`config.mk`:
```
export PLATFORM = ihp-sg13g2
export DESIGN_NAME = iop_xfer_ctrl
export DESIGN_NICKNAME = d
export VERILOG_FILES = /design/src/rtl/iop_xfer_ctrl.sv
export SDC_FILE = /design/constraint.sdc
export NUM_CORES = 1
export LEC_CHECK = 0
export BUFFER_PORTS_ARGS = -buffer_cell sg13g2_buf_4
export CAP_MARGIN = 20
export CORE_AREA = 20 20 83 86
export CTS_CLUSTER_SIZE = 6
export DETAILED_ROUTE_END_ITERATION = 10
export DIE_AREA = 0 0 103 106
export GPL_ROUTABILITY_DRIVEN = 0
export PLACE_DENSITY = 0.38
export SLEW_MARGIN = 20
export SYNTH_ARGS = -nofsm -noshare
export SYNTH_HDL_FRONTEND = slang
export SYNTH_SLANG_ARGS = --single-unit
```
`constraint.sdc`:
```
create_clock -name HCLK -period 1.95 [get_ports HCLK]
set_clock_uncertainty 0.05 [all_clocks]
set_input_delay 0.195 -clock HCLK [delete_from_list [all_inputs] [get_ports HCLK]]
set_output_delay 0.195 -clock HCLK [all_outputs]
set_load 0.005 [all_outputs]
```
`src/rtl/iop_xfer_ctrl.sv`:
```
// AHB-to-IOP transfer controller: minimum wait states, illegal-access and timeout
// ERROR responses. Optional timeout logic is enabled by IOP_XFER_CTRL_TIMEOUT_EN.
module iop_xfer_ctrl #(
  parameter int unsigned WAIT_STATES = 0,
  parameter logic [11:0] ADDR_LIMIT  = 12'h400,
  parameter int unsigned TIMEOUT     = 64
) (
  input  logic        HCLK,
  input  logic        HRESETn,
  input  logic        IOSEL,
  input  logic        IOTRANS,
  input  logic        IOWRITE,
  input  logic [1:0]  IOSIZE,
  input  logic [11:0] IOADDR,
  input  logic        PERIPH_READY,
  output logic        IOSEL_GATED,
  output logic        READY,
  output logic        RESPONSE,
  output logic        ERR_PULSE,
  output logic [1:0]  ERR_CAUSE
);

  typedef enum logic [1:0] {
    S_IDLE = 2'b00,
    S_WAIT = 2'b01,
    S_ERR2 = 2'b10
  } state_t;

  localparam logic [3:0] WCNT_INIT = (WAIT_STATES == 0) ? 4'd0 : 4'(WAIT_STATES - 1);

  state_t     state_q, state_d;
  logic [3:0] wcnt_q, wcnt_d;
  logic [1:0] cause_q, cause_d;

  logic start, size_err, range_err, illegal, done;

  // Direction is carried for status only; no decision depends on it.
  logic unused_iowrite;
  assign unused_iowrite = IOWRITE;

  assign start     = IOSEL & IOTRANS;
  assign size_err  = (IOSIZE == 2'b11) |
                     ((IOSIZE == 2'b01) & IOADDR[0]) |
                     ((IOSIZE == 2'b10) & (|IOADDR[1:0]));
  assign range_err = (IOADDR >= ADDR_LIMIT);
  assign illegal   = size_err | range_err;
  assign done      = (wcnt_q == 4'd0) & PERIPH_READY;

  assign IOSEL_GATED = IOSEL & ~illegal;
  assign ERR_CAUSE   = cause_q;

`ifdef IOP_XFER_CTRL_TIMEOUT_EN
  localparam logic [7:0] TCNT_LAST = 8'(TIMEOUT - 1);
  logic [7:0] tcnt_q, tcnt_d;
  logic       timeout;
  assign timeout = (tcnt_q == TCNT_LAST);
`else
  logic [7:0] unused_timeout;
  assign unused_timeout = 8'(TIMEOUT);
`endif

  always_comb begin
    state_d   = state_q;
    wcnt_d    = wcnt_q;
    cause_d   = cause_q;
    READY     = 1'b1;
    RESPONSE  = 1'b0;
    ERR_PULSE = 1'b0;
`ifdef IOP_XFER_CTRL_TIMEOUT_EN
    tcnt_d    = tcnt_q;
`endif
    case (state_q)
      S_IDLE: begin
        if (start) begin
          if (illegal) begin
            READY     = 1'b0;
            RESPONSE  = 1'b1;
            ERR_PULSE = 1'b1;
            cause_d   = size_err ? 2'b01 : 2'b10;
            state_d   = S_ERR2;
          end else if (!((WAIT_STATES == 0) && PERIPH_READY)) begin
            READY   = 1'b0;
            wcnt_d  = WCNT_INIT;
`ifdef IOP_XFER_CTRL_TIMEOUT_EN
            tcnt_d  = '0;
`endif
            state_d = S_WAIT;
          end
        end
      end
      S_WAIT: begin
        if (done) begin
          state_d = S_IDLE;
`ifdef IOP_XFER_CTRL_TIMEOUT_EN
        end else if (timeout) begin
          READY     = 1'b0;
          RESPONSE  = 1'b1;
          ERR_PULSE = 1'b1;
          cause_d   = 2'b11;
          state_d   = S_ERR2;
`endif
        end else begin
          READY = 1'b0;
          if (wcnt_q != 4'd0) wcnt_d = wcnt_q - 4'd1;
`ifdef IOP_XFER_CTRL_TIMEOUT_EN
          tcnt_d = tcnt_q + 8'd1;
`endif
        end
      end
      S_ERR2: begin
        RESPONSE = 1'b1;
        state_d  = S_IDLE;
      end
      default: state_d = S_IDLE;
    endcase
  end

  always_ff @(posedge HCLK or negedge HRESETn) begin
    if (!HRESETn) begin
      state_q <= S_IDLE;
      wcnt_q  <= '0;
      cause_q <= '0;
    end else begin
      state_q <= state_d;
      wcnt_q  <= wcnt_d;
      cause_q <= cause_d;
    end
  end

`ifdef IOP_XFER_CTRL_TIMEOUT_EN
  always_ff @(posedge HCLK or negedge HRESETn) begin
    if (!HRESETn) tcnt_q <= '0;
    else          tcnt_q <= tcnt_d;
  end
`endif

endmodule

```
# After elaboration in Yosys (flattened, before gate mapping)
# Cells that the tools add are included.
[word_totals] in_bits=20 output_inout_bits=6 ff_bits=8 word_cells=55
[classes] addsub=1 magnitude_cmp=1 eq_ne=12 n_reduce_logical=8 n_mux=21 n_bitwise=9
[op_table] operator="2-to-1 mux 4 bit" count=5
[op_table] operator="greater-or-equal comparator 12 x 11 -> 1 bit (second input constant)" count=1
[op_table] operator="!= test 2 bit (second input constant)" count=6
[op_table] operator="2-to-1 mux 2 bit" count=5
[op_table] operator="one-hot mux 4 bit (2 select lines)" count=1
[op_table] operator="2-to-1 mux 1 bit" count=7
[op_table] operator="equality test 2 bit (second input constant)" count=3
[op_table] operator="AND reduction 3 bit" count=2
[op_table] operator="AND reduction 6 bit" count=1
[op_table] operator="AND 1 bit" count=5
[op_table] operator="equality test 2 x 1 -> 1 bit (second input constant)" count=2
[op_table] operator="logical NOT 4 bit" count=1
[op_table] operator="one-hot mux 1 bit (2 select lines)" count=2
[op_table] operator="one-hot mux 2 bit (2 select lines)" count=1
[op_table] operator="nonzero test 4 bit" count=1
[op_table] operator="subtractor 4 x 1 -> 4 bit (second input constant)" count=1
[op_table] operator="!= test 3 bit (second input constant)" count=1
[op_table] operator="OR 1 bit" count=3
[op_table] operator="logical NOT 2 bit" count=1
[op_table] operator="nonzero test 2 bit" count=1
[op_table] operator="OR reduction 2 bit" count=1
[op_table] operator="NOT 1 bit" count=1

# Depth between registers and ports, before layout
# Gate-level depths: netlist (run 1).
[logic_depth] word_depth=8 depth_mapped=4 depth_no_buf=4

# Worst setup path before layout (run 1)
# No wires, ideal clock.
[synth_timing] kind="input-to-reg" startpoint="in IOSIZE[0]" endpoint="reg cause_q[0], in the netlist ERR_CAUSE[0]" setup_time_ps=122 stages=4 path_slack_ps=1022 n_path_buf=0 t_required_ps=1778 t_arrival_ps=757 cell_sequence="a21oi_2 -> o21ai_1 -> and2_2 -> mux2_1"
[synth_via] elab_chain_len=6 elab_cells_between_ends=10 classes_between="3 x eq/ne; 1 x mux; 5 x bitwise; 1 x reduce/logical"
[synth_lines] item="start, declared" line_no="13" rtl="input logic [1:0] IOSIZE,"
[synth_lines] item="equality test 2 x 1 -> 1 bit" line_no="43" rtl="((IOSIZE == 2'b01) & IOADDR[0]) |"
[synth_lines] item="AND 1 bit" line_no="43"
[synth_lines] item="OR 1 bit" line_no="42" rtl="assign size_err = (IOSIZE == 2'b11) |"
[synth_lines] item="OR 1 bit *" line_no="43"
[synth_lines] item="OR 1 bit" line_no="46" rtl="assign illegal = size_err | range_err;"
[synth_lines] item="AND reduction 3 bit (no line)"
[synth_lines] item="end signal, assigned" line_no="126" rtl="cause_q <= cause_d;"
[synth_lines] item="end, declared" line_no="33" rtl="logic [1:0] cause_q, cause_d;"
# Every way passes the cells marked *; elsewhere a longest branch is shown, timed or not.
# A chain may end at the register's enable or synchronous reset.

# Worst setup path after layout (run 1)
[layout_timing] startpoint="reg wcnt_q[0]" endpoint="out READY"
[layout_via] elab_chain_len=4
[layout_lines] item="start, declared" line_no="32" rtl="logic [3:0] wcnt_q, wcnt_d;"
[layout_lines] item="start signal, assigned" line_no="125" rtl="wcnt_q <= wcnt_d;"
[layout_lines] item="logical NOT 4 bit" line_no="47" rtl="assign done = (wcnt_q == 4'd0) & PERIPH_READY;"
[layout_lines] item="AND 1 bit" line_no="47"
[layout_lines] item="2-to-1 mux 1 bit" line_no="92" rtl="if (done) begin"
[layout_lines] item="one-hot mux 1 bit (2 select lines)" line_no="72" rtl="case (state_q)"
[layout_lines] item="end, declared" line_no="17" rtl="output logic READY,"
# Every way passes these cells.

==> results.py, run 1 <==
metrics = {
    "route": {
        "wl_metal4_um": 0,
        "viasPerCell": 5.41,
        "vias": 406,
        "drt-metal2-wl_um": 862,
        "ant_nets": 0,
        "wl_mm": 1.88,
        "metal3_length_mm": 1.02,
        "drtIter0Drc": 11,
        "dr.pass1.iters": 4,
        "wire_per_inst_um": 25.0,
        "drc": 0,
    },
    "cells_and_area": {
        "final_nets": 97,
        "nFillCells": 261,
        "drive_gt1_frac": 0.293,
        "layoutNonFillerInstCount": 75,
        "n_antenna_cell": 0,
        "fin_area_um2": 1090,
        "areaGrowthSynthToFinish_pct": 31.2,
    },
    "synth": {
        "yosysWarningCount": 1,
        "ys.flop_type": "dfrbpq_1",
        "synth_fp_nets": 76,
        "synth_area_leaders": "dfrbpq_1 (47%), nor2_1 (7.9%), a21oi_1 (5.5%)",
        "syn-cell-area_um2": 831,
        "synth_area_per_cell_um2": 14.8,
        "ys_seq_elements": 8,
        "syn_inst": 56,
        "synth.most_common_cell": "nor2_1",
        "ys_top_cells_by_count": "nor2_1 (9), dfrbpq_1 (8), inv_1 (7)",
        "yosys.cell_types.count": 20,
        "seq_area_frac_synth": 0.472,
        "netlist.area_leader.share": 0.472,
        "synth_top_area_cell": "dfrbpq_1",
    },
    "timing": {
        "fmax_mhz": 801,
        "fin_crit_ns": 1.25,
        "tns_ns": 0,
        "hold_viol_final": 0,
        "finalMaxSlewViolations": 0,
        "fin_crit_sh": 0.640,
        "rsz0062_at_grt": "false",
        "finalSetupViolations": 0,
        "max_slew.worst_pin.slew_ns": 0.294,
        "max-slew-margin-rel": 0.883,
        "drv_fanout": 0,
    },
    "pwr": {
        "p_leak_nw": 173,
        "p_per_area_nw_per_um2": 415,
        "total_power_w": 0.000452,
        "peakVddDrop_uv": 1740,
    },
    "critical_path": {
        "worstPathRequired_ns": 1.70,
        "crit_fanout": 5,
        "critPathCaptureType": "output pin",
        "arrival_ns": 1.00,
        "path_class": "reg -> out",
        "startpoint_type": "flip-flop",
    },
    "placed_design": {
        "port_buffers": 16,
        "dp_hpwl_mm": 1.53,
        "place_area_um2": 1060,
        "dp_cells": 72,
    },
    "global_routing": {
        "grt_pass1_vias": 468,
        "grt-ovfl-total": 0,
        "antenna_found_initial": 0,
        "grt_max_degree": 9,
        "grt_usage": 0.0265,
        "grt_pass1_wl_mm": 2.94,
    },
    "hold_path": {
        "hp-class": "in -> async",
    },
    "cts": {
        "post-cts-setup-buffers": 0,
        "clk_pin_slew_worst_paths_ns": 0.06,
        "postCtsHoldBufs": 0,
        "cts_tree": "done",
        "numClockSinks": 8,
        "root_buffer": "buf_2",
        "clk_latency_ns": 0.15,
        "htreeDepth": 1,
        "cts_made_buffers": 3,
        "cts_buffer_depth": 2,
        "cts_resized": 0,
    },
    "die": {
        "rows": 16,
        "design.die.area_um2": 10900,
        "core_area_um2": 3770,
        "io_pins": 26,
        "initial_core_util": 0.220,
        "nWellTaps": 0,
        "chipWidth_um": 103,
        "die_h_um": 106,
    },
    "job": {
        "drv_cap": 0,
    },
    "outcome": {
        "status": "complete, no violations",
    },
}
-- cell type report --
type | count | area, µm² | area share
clock buffer | 3 | 27.2 | 0.0250
inverter | 7 | 38.1 | 0.0349
multi-input combinational | 41 | 401 | 0.368
sequential | 8 | 392 | 0.359
timing repair buffer | 16 | 232 | 0.213
-- per-stage QoR --
stage	hold slack, ns	utilization	setup WS [ns]
floorplan	0.219	-	1.02
global route	0.208	0.289	0.593
detailed placement	0.232	0.282	0.730
global placement	0.231	0.282	0.737
finish	0.213	0.289	0.702
CTS	0.212	0.289	0.659
-- critical path, stage by stage (launching register included) --
cell and delay (ns):
dfrbpq_1 0.22, nor4_1 0.17, nor2_1 0.07, or2_1 0.12
a221oi_1 0.14, buf_4 0.13
-- worst paths after layout --
path                       cells past startpoint  slack [ns]    startpoint           end
hold reg to reg                                2        0.24  ERR_CAUSE[1]  ERR_CAUSE[1]
hold / removal                                 1        0.21       HRESETn  ERR_CAUSE[0]
max in group asynchronous                      1        1.61       HRESETn     wcnt_q[1]
min in group HCLK                              2        0.24  ERR_CAUSE[1]  ERR_CAUSE[1]
setup reg to reg                               4        0.94    state_q[0]  ERR_CAUSE[0]
setup / recovery                               5        0.70     wcnt_q[0]         READY
-- flip-flops by register name, summed over array words and instances, names as in the netlist --
register and flops:
wcnt_q 4, state_q 2, ERR_CAUSE 2
-- report_power, final --
part	internal (W)	switching, W
Combinational	0.0000453	0.0000326
Sequential	0.000281	0.0000258
Clock	0.0000305	0.0000376
Total	0.000356	0.0000959
-- layer usage --
metal	up-vias	track usage	part of all wire
Metal2	168	0.0538	0.46
Metal3	0	0.0520	0.54
Metal5	-	0	0
Metal4	0	0	0
Metal1	238	-	-
-- cells by family after synthesis --
| group | synth area share |
|---|---|
| DFF | 0.472 |
| AOI/OAI and AO/OA | 0.196 |
| buffers and inverters | 0.0459 |
| muxes | 0.0218 |
| and+or+nand+nor | 0.264 |
-- layout by cell type, fill, tap and decap left out --
cell / count
a22oi_1: 2
inv_1: 7
nand2_1: 3
nor4_1: 2
or2_1: 1
a21oi_1: 5
buf_2: 3
a21oi_2: 1
and2_2: 1
nor3_2: 1
and2_1: 3
nor2_1: 9
nand4_1: 1
buf_4: 16
a221oi_1: 2
mux2_1: 1
a21o_1: 2
nor2b_1: 2
dfrbpq_1: 8
o21ai_1: 3
nand2b_1: 1
nor3_1: 1
No activity file was read; power rests on OpenSTA's default activity.
==> run 2: changes to the inputs <==
--- a/config.mk
+++ b/config.mk
@@ -12,7 +12,7 @@
 export DETAILED_ROUTE_END_ITERATION = 10
 export DIE_AREA = 0 0 103 106
 export GPL_ROUTABILITY_DRIVEN = 0
-export PLACE_DENSITY = 0.38
+export PLACE_DENSITY = 0.4
 export SLEW_MARGIN = 20
 export SYNTH_ARGS = -nofsm -noshare
 export SYNTH_HDL_FRONTEND = slang
==> constraint.sdc (replaced) <==
create_clock -name HCLK -period 1 [get_ports HCLK]
set_clock_uncertainty 0.05 [all_clocks]
set_input_delay 0.1 -clock HCLK [delete_from_list [all_inputs] [get_ports HCLK]]
set_output_delay 0.1 -clock HCLK [all_outputs]
set_load 0.005 [all_outputs]
==> run 2 against run 1 <==
The flow now finishes with violations (setup timing). Die area stayed put. Wire length rose by 21%. Via count rose by 29%. Critical path type unchanged. Critical endpoint unchanged. Largest cell class unchanged.
==> results.py, run 2 (synthesized netlist as in run 1, its figures left out) <==
metrics = {
    "cells_and_area": {
        "final_cell_mix": "buf_1 (21), buf_4 (16), nor2_1 (7), inv_1 (7), buf_2 (7)",
        "areaGrowthSynthToFinish_pct": 59.4,
        "layoutNonFillerInstCount": 100,
        "final_nets": 122,
        "utilization": 0.351,
        "regMostFlops": "wcnt_q",
        "fin_area_um2": 1320,
        "layout_commonest_cell": "buf_1",
        "n_antenna_cell": 0,
        "largest_reg_flops": 4,
        "drive_gt1_frac": 0.360,
    },
    "global_routing": {
        "grt-ovfl-total": 0,
        "metal3_usage": 0.0556,
        "metal4_usage": 0,
        "use_metal2": 0.0690,
        "grt_max_degree": 9,
        "antenna_found_initial": 0,
        "grt_usage": 0.0307,
        "grt_busiest_layer": "Metal2",
        "grt_pass1_vias": 560,
        "grt_pass1_wl_mm": 3.51,
    },
    "cts": {
        "postCtsHoldBufs": 0,
        "cts_made_buffers": 3,
        "clk_pin_slew_worst_paths_ns": 0.06,
        "cts_buffer_depth": 2,
        "clk_latency_ns": 0.16,
        "numClockSinks": 8,
        "cts_tree": "done",
        "root_buffer": "buf_2",
        "htreeDepth": 1,
    },
    "pwr": {
        "p_leak_nw": 157,
        "p_per_area_nw_per_um2": 742,
        "peakVddDrop_uv": 4050,
    },
    "critical_path": {
        "arrival_ns": 1.00,
        "worstPathRequired_ns": 0.85,
        "path_class": "reg -> out",
        "startpoint_type": "flip-flop",
        "critPathCaptureType": "output pin",
        "crit_fanout": 2,
    },
    "route": {
        "drtIter0Drc": 19,
        "drt-metal2-wl_mm": 1.09,
        "viasPerCell": 5.22,
        "ant_nets": 0,
        "dr.pass1.iters": 4,
        "vias": 522,
        "drc": 0,
        "wl_mm": 2.26,
        "metal3_length_mm": 1.13,
        "wl_metal4_um": 46,
        "wire_per_inst_um": 22.6,
    },
    "timing": {
        "whs_ns": 0.116,
        "max-slew-margin-rel": 0.933,
        "drv_fanout": 0,
        "worst_slack_ns": -0.147,
        "hold_viol_final": 0,
        "max_slew.worst_pin.slew_ns": 0.167,
        "fin_crit_ns": 1.15,
        "finalMaxSlewViolations": 0,
        "finalSetupViolations": 2,
        "fmax_mhz": 871,
        "rsz0062_at_grt": "true",
        "fin_crit_sh": 1.15,
    },
    "placed_design": {
        "place_area_um2": 1140,
        "dp_cells": 82,
        "dp_slack_ns": 0.0190,
        "port_buffers": 16,
        "dp_hpwl_mm": 1.66,
    },
    "die": {
        "die_h_um": 106,
        "chipWidth_um": 103,
        "core_area_um2": 3770,
        "nWellTaps": 0,
        "io_pins": 26,
        "rows": 16,
        "initial_core_util": 0.220,
        "design.die.area_um2": 10900,
    },
    "hold_path": {
        "hp-class": "in -> async",
    },
    "job": {
        "drv_cap": 0,
    },
    "outcome": {
        "status": "finished with violations",
        "violations": "setup timing",
    },
}
[run 2: through the flow]
stage / TNS, ns / total power (W)
after floorplan: 0 / 0.000669
after global placement: 0 / 0.000797
after detailed placement: 0 / 0.000798
after CTS: -0.179 / 0.000963
after global routing: -0.443 / 0.00104
final: -0.276 / 0.000983
[run 2: timing repair]
item / CTS / global route
setup buffers: 10 / 5
pin swaps: 3 / 2
setup endpoints to repair: 2 / 5
gates resized for setup: 5 / 9
[run 2: worst max-delay path, cell delays in order (launching register included)]
cell,delay (ns)
dfrbpq_2,0.20
nor4_2,0.19
nor2_2,0.07
or2_1,0.12
a221oi_1,0.14
buf_4,0.13
[run 2: worst paths after layout]
check                      depth (start not counted)  slack, ns            to         start
max                                                5      -0.15         READY     wcnt_q[0]
min                                                1       0.12    state_q[1]       HRESETn
max reg2reg                                       10      -0.13     wcnt_q[0]     wcnt_q[0]
min reg2reg                                        2       0.24  ERR_CAUSE[1]  ERR_CAUSE[1]
max in group asynchronous                          1       0.76     wcnt_q[1]       HRESETn
min in group HCLK                                  4       0.18  ERR_CAUSE[1]     IOSIZE[1]
[run 2: area by class of cell]
class	instances	area (µm²)
Timing Repair Buffer	41	421
Multi-Input combinational cell	41	441
Clock buffer	3	27.2
Inverter	7	38.1
Sequential cell	8	397
Fill cell	274	2450
[run 2: metal layers]
layer   share of wire  up-vias
Metal5              0        -
Metal2           0.48      224
Metal3           0.50       11
Metal1              -      287
Metal4          0.020        0
[run 2: where the power goes]
group          internal (W)  switching (W)
Clock             0.0000596      0.0000780
Sequential         0.000551      0.0000362
Combinational      0.000133       0.000125
==> run 3: changes to the inputs <==
--- a/config.mk
+++ b/config.mk
@@ -12,7 +12,7 @@
 export DETAILED_ROUTE_END_ITERATION = 10
 export DIE_AREA = 0 0 103 106
 export GPL_ROUTABILITY_DRIVEN = 0
-export PLACE_DENSITY = 0.4
+export PLACE_DENSITY = 0.38
 export SLEW_MARGIN = 20
 export SYNTH_ARGS = -nofsm -noshare
 export SYNTH_HDL_FRONTEND = slang
==> constraint.sdc (replaced) <==
create_clock -name HCLK -period 1.1 [get_ports HCLK]
set_clock_uncertainty 0.05 [all_clocks]
set_input_delay 0.11 -clock HCLK [delete_from_list [all_inputs] [get_ports HCLK]]
set_output_delay 0.11 -clock HCLK [all_outputs]
set_load 0.005 [all_outputs]
==> run 3 against run 2 <==
The run still ends with setup timing unresolved. Non-clock buffer count shrank 19. Critical path depth is the same. Sequential cell count is the same. Sequential power shrank 5.6%. Sequential share of layout area grew 4.4 points. Utilization shrank 4.1 points. Critical path type unchanged.
==> results.py, run 3 (synthesized netlist as in run 1, its figures left out) <==
metrics = {
    "pwr": {
        "p_switching_w": 0.000193,
        "p_per_area_nw_per_um2": 729,
        "total_power_w": 0.000854,
        "peakVddDrop_uv": 2750,
        "p_leak_nw": 166,
        "power_frac_seq": 0.649,
        "p_sw_frac": 0.226,
        "p_clk_frac": 0.143,
        "comb_power_share": 0.208,
        "p_int_w": 0.000661,
    },
    "die": {
        "chipWidth_um": 103,
        "design.die.area_um2": 10900,
        "initial_core_util": 0.220,
        "die_h_um": 106,
        "io_pins": 26,
        "core_area_um2": 3770,
        "nWellTaps": 0,
        "rows": 16,
    },
    "route": {
        "drtIter0Drc": 26,
        "dr.pass1.iters": 4,
        "drt-metal2-wl_um": 994,
        "metal3_length_mm": 1.02,
        "wl_mm": 2.05,
        "viasPerCell": 5.81,
        "drc": 0,
        "wire_per_inst_um": 25.3,
        "wl_metal4_um": 28,
        "vias": 471,
        "ant_nets": 0,
    },
    "critical_path": {
        "startpoint_type": "flip-flop",
        "worstPathRequired_ns": 0.94,
        "r2r_end": "wcnt_q[2]",
        "arrival_ns": 0.96,
        "crit_fanout": 2,
        "reg2reg_from": "state_q[1]",
        "path_class": "reg -> out",
        "critPathCaptureType": "output pin",
        "regToRegSetupSlack_ns": 0.16,
        "reg2reg_depth": 4,
        "critPathLaunch": "wcnt_q[1]",
        "crit_end": "READY",
    },
    "timing": {
        "max-slew-margin-rel": 0.891,
        "finalMaxSlewViolations": 0,
        "drv_fanout": 0,
        "finalSetupViolations": 1,
        "fin_crit_sh": 1.02,
        "tns_ns": -0.0212,
        "worst_slack_ns": -0.0212,
        "rsz0062_at_grt": "true",
        "max_slew.worst_pin.slew_ns": 0.273,
        "whs_ns": 0.125,
        "hold_viol_final": 0,
        "fin_crit_ns": 1.12,
        "fmax_mhz": 892,
    },
    "cts": {
        "htreeDepth": 1,
        "root_buffer": "buf_2",
        "cts_made_buffers": 3,
        "numClockSinks": 8,
        "clk_latency_ns": 0.15,
        "clk_pin_slew_worst_paths_ns": 0.06,
        "cts_buffer_depth": 2,
        "cts_tree": "done",
    },
    "cells_and_area": {
        "fin_area_um2": 1170,
        "layout_commonest_cell": "buf_4",
        "final_cell_mix": "buf_4 (16), nor2_1 (7), inv_1 (7)",
        "final_nets": 103,
        "nFillCells": 270,
        "largest_reg_flops": 4,
        "n_antenna_cell": 0,
        "areaGrowthSynthToFinish_pct": 40.8,
        "regMostFlops": "wcnt_q",
        "drive_gt1_frac": 0.407,
    },
    "outcome": {
        "status": "finished with violations",
        "violations": "setup timing",
    },
    "global_routing": {
        "grt_pass1_vias": 480,
        "grt_pass1_wl_mm": 3.16,
        "grt-ovfl-total": 0,
        "antenna_found_initial": 0,
        "grt_usage": 0.0282,
        "grt_max_degree": 9,
    },
    "job": {
        "drv_cap": 0,
    },
    "placed_design": {
        "dp_hpwl_mm": 1.60,
        "place_area_um2": 1090,
        "port_buffers": 16,
    },
    "hold_path": {
        "hp-class": "in -> async",
    },
}
[run 3: cell types whose count changed in the layout (fill, tap and decap cells not counted), sizes merged]
cell | previous run | this run
buf | 44 | 25
[run 3: worst max-delay path: stages, from the launching register on]
cell and delay, ns:
dfrbpq_2 0.20, nor4_2 0.17, nor2_2 0.06, or2_1 0.11
a221oi_1 0.14, buf_4 0.13
[run 3: worst min path at each step]
stage               slack (ns)          from      endpoint  cells past startpoint
detailed placement        0.24  ERR_CAUSE[1]  ERR_CAUSE[1]                      2
global placement          0.23  ERR_CAUSE[1]  ERR_CAUSE[1]                      2
finish                    0.13       HRESETn  ERR_CAUSE[0]                      1
global route              0.11       HRESETn  ERR_CAUSE[0]                      1
CTS                       0.13       HRESETn  ERR_CAUSE[0]                      1
floorplan                 0.16       HRESETn  ERR_CAUSE[0]                      0
[run 3: layout make-up]
type                            count  area (µm²)  share of cell area
Timing Repair Buffer               22         278               0.237
Multi-Input combinational cell     41         425               0.363
Inverter                            7        38.1              0.0326
Clock buffer                        3        27.2              0.0233
Sequential cell                     8         403               0.344
[run 3: metal layers]
layer | GRT usage | vias up | share of wire
Metal5 | 0 | - | 0
Metal4 | 0 | 0 | 0.014
Metal3 | 0.0517 | 11 | 0.50
Metal2 | 0.0625 | 211 | 0.49
Metal1 | - | 249 | -
[run 3: metrics by stage]
stage / util / instances / worst slack, ns
detailed placement: 0.288 / 75 / 0.106
CTS: 0.308 / 81 / -0.0345
global route: 0.310 / 81 / -0.128
global placement: 0.288 / 75 / 0.110
finish: 0.310 / 81 / -0.0212
floorplan: - / 56 / 0.191
[run 3: timing repair]
action	4_1_cts	5_1_grt
pin swaps	3	1
hold buffers	0	0
endpoints found under the setup margin	2	1
gates resized for setup	8	2
setup buffers	3	0
[run 3: power by group through the flow]
stage / Combinational [W] / Sequential (W) / Clock, W
floorplan: 0.0000701 / 0.000538 / 0
global placement: 0.000160 / 0.000543 / 0
CTS: 0.000177 / 0.000551 / 0.000128
global route: 0.000198 / 0.000564 / 0.000142
detailed placement: 0.000161 / 0.000544 / 0
finish: 0.000178 / 0.000554 / 0.000122
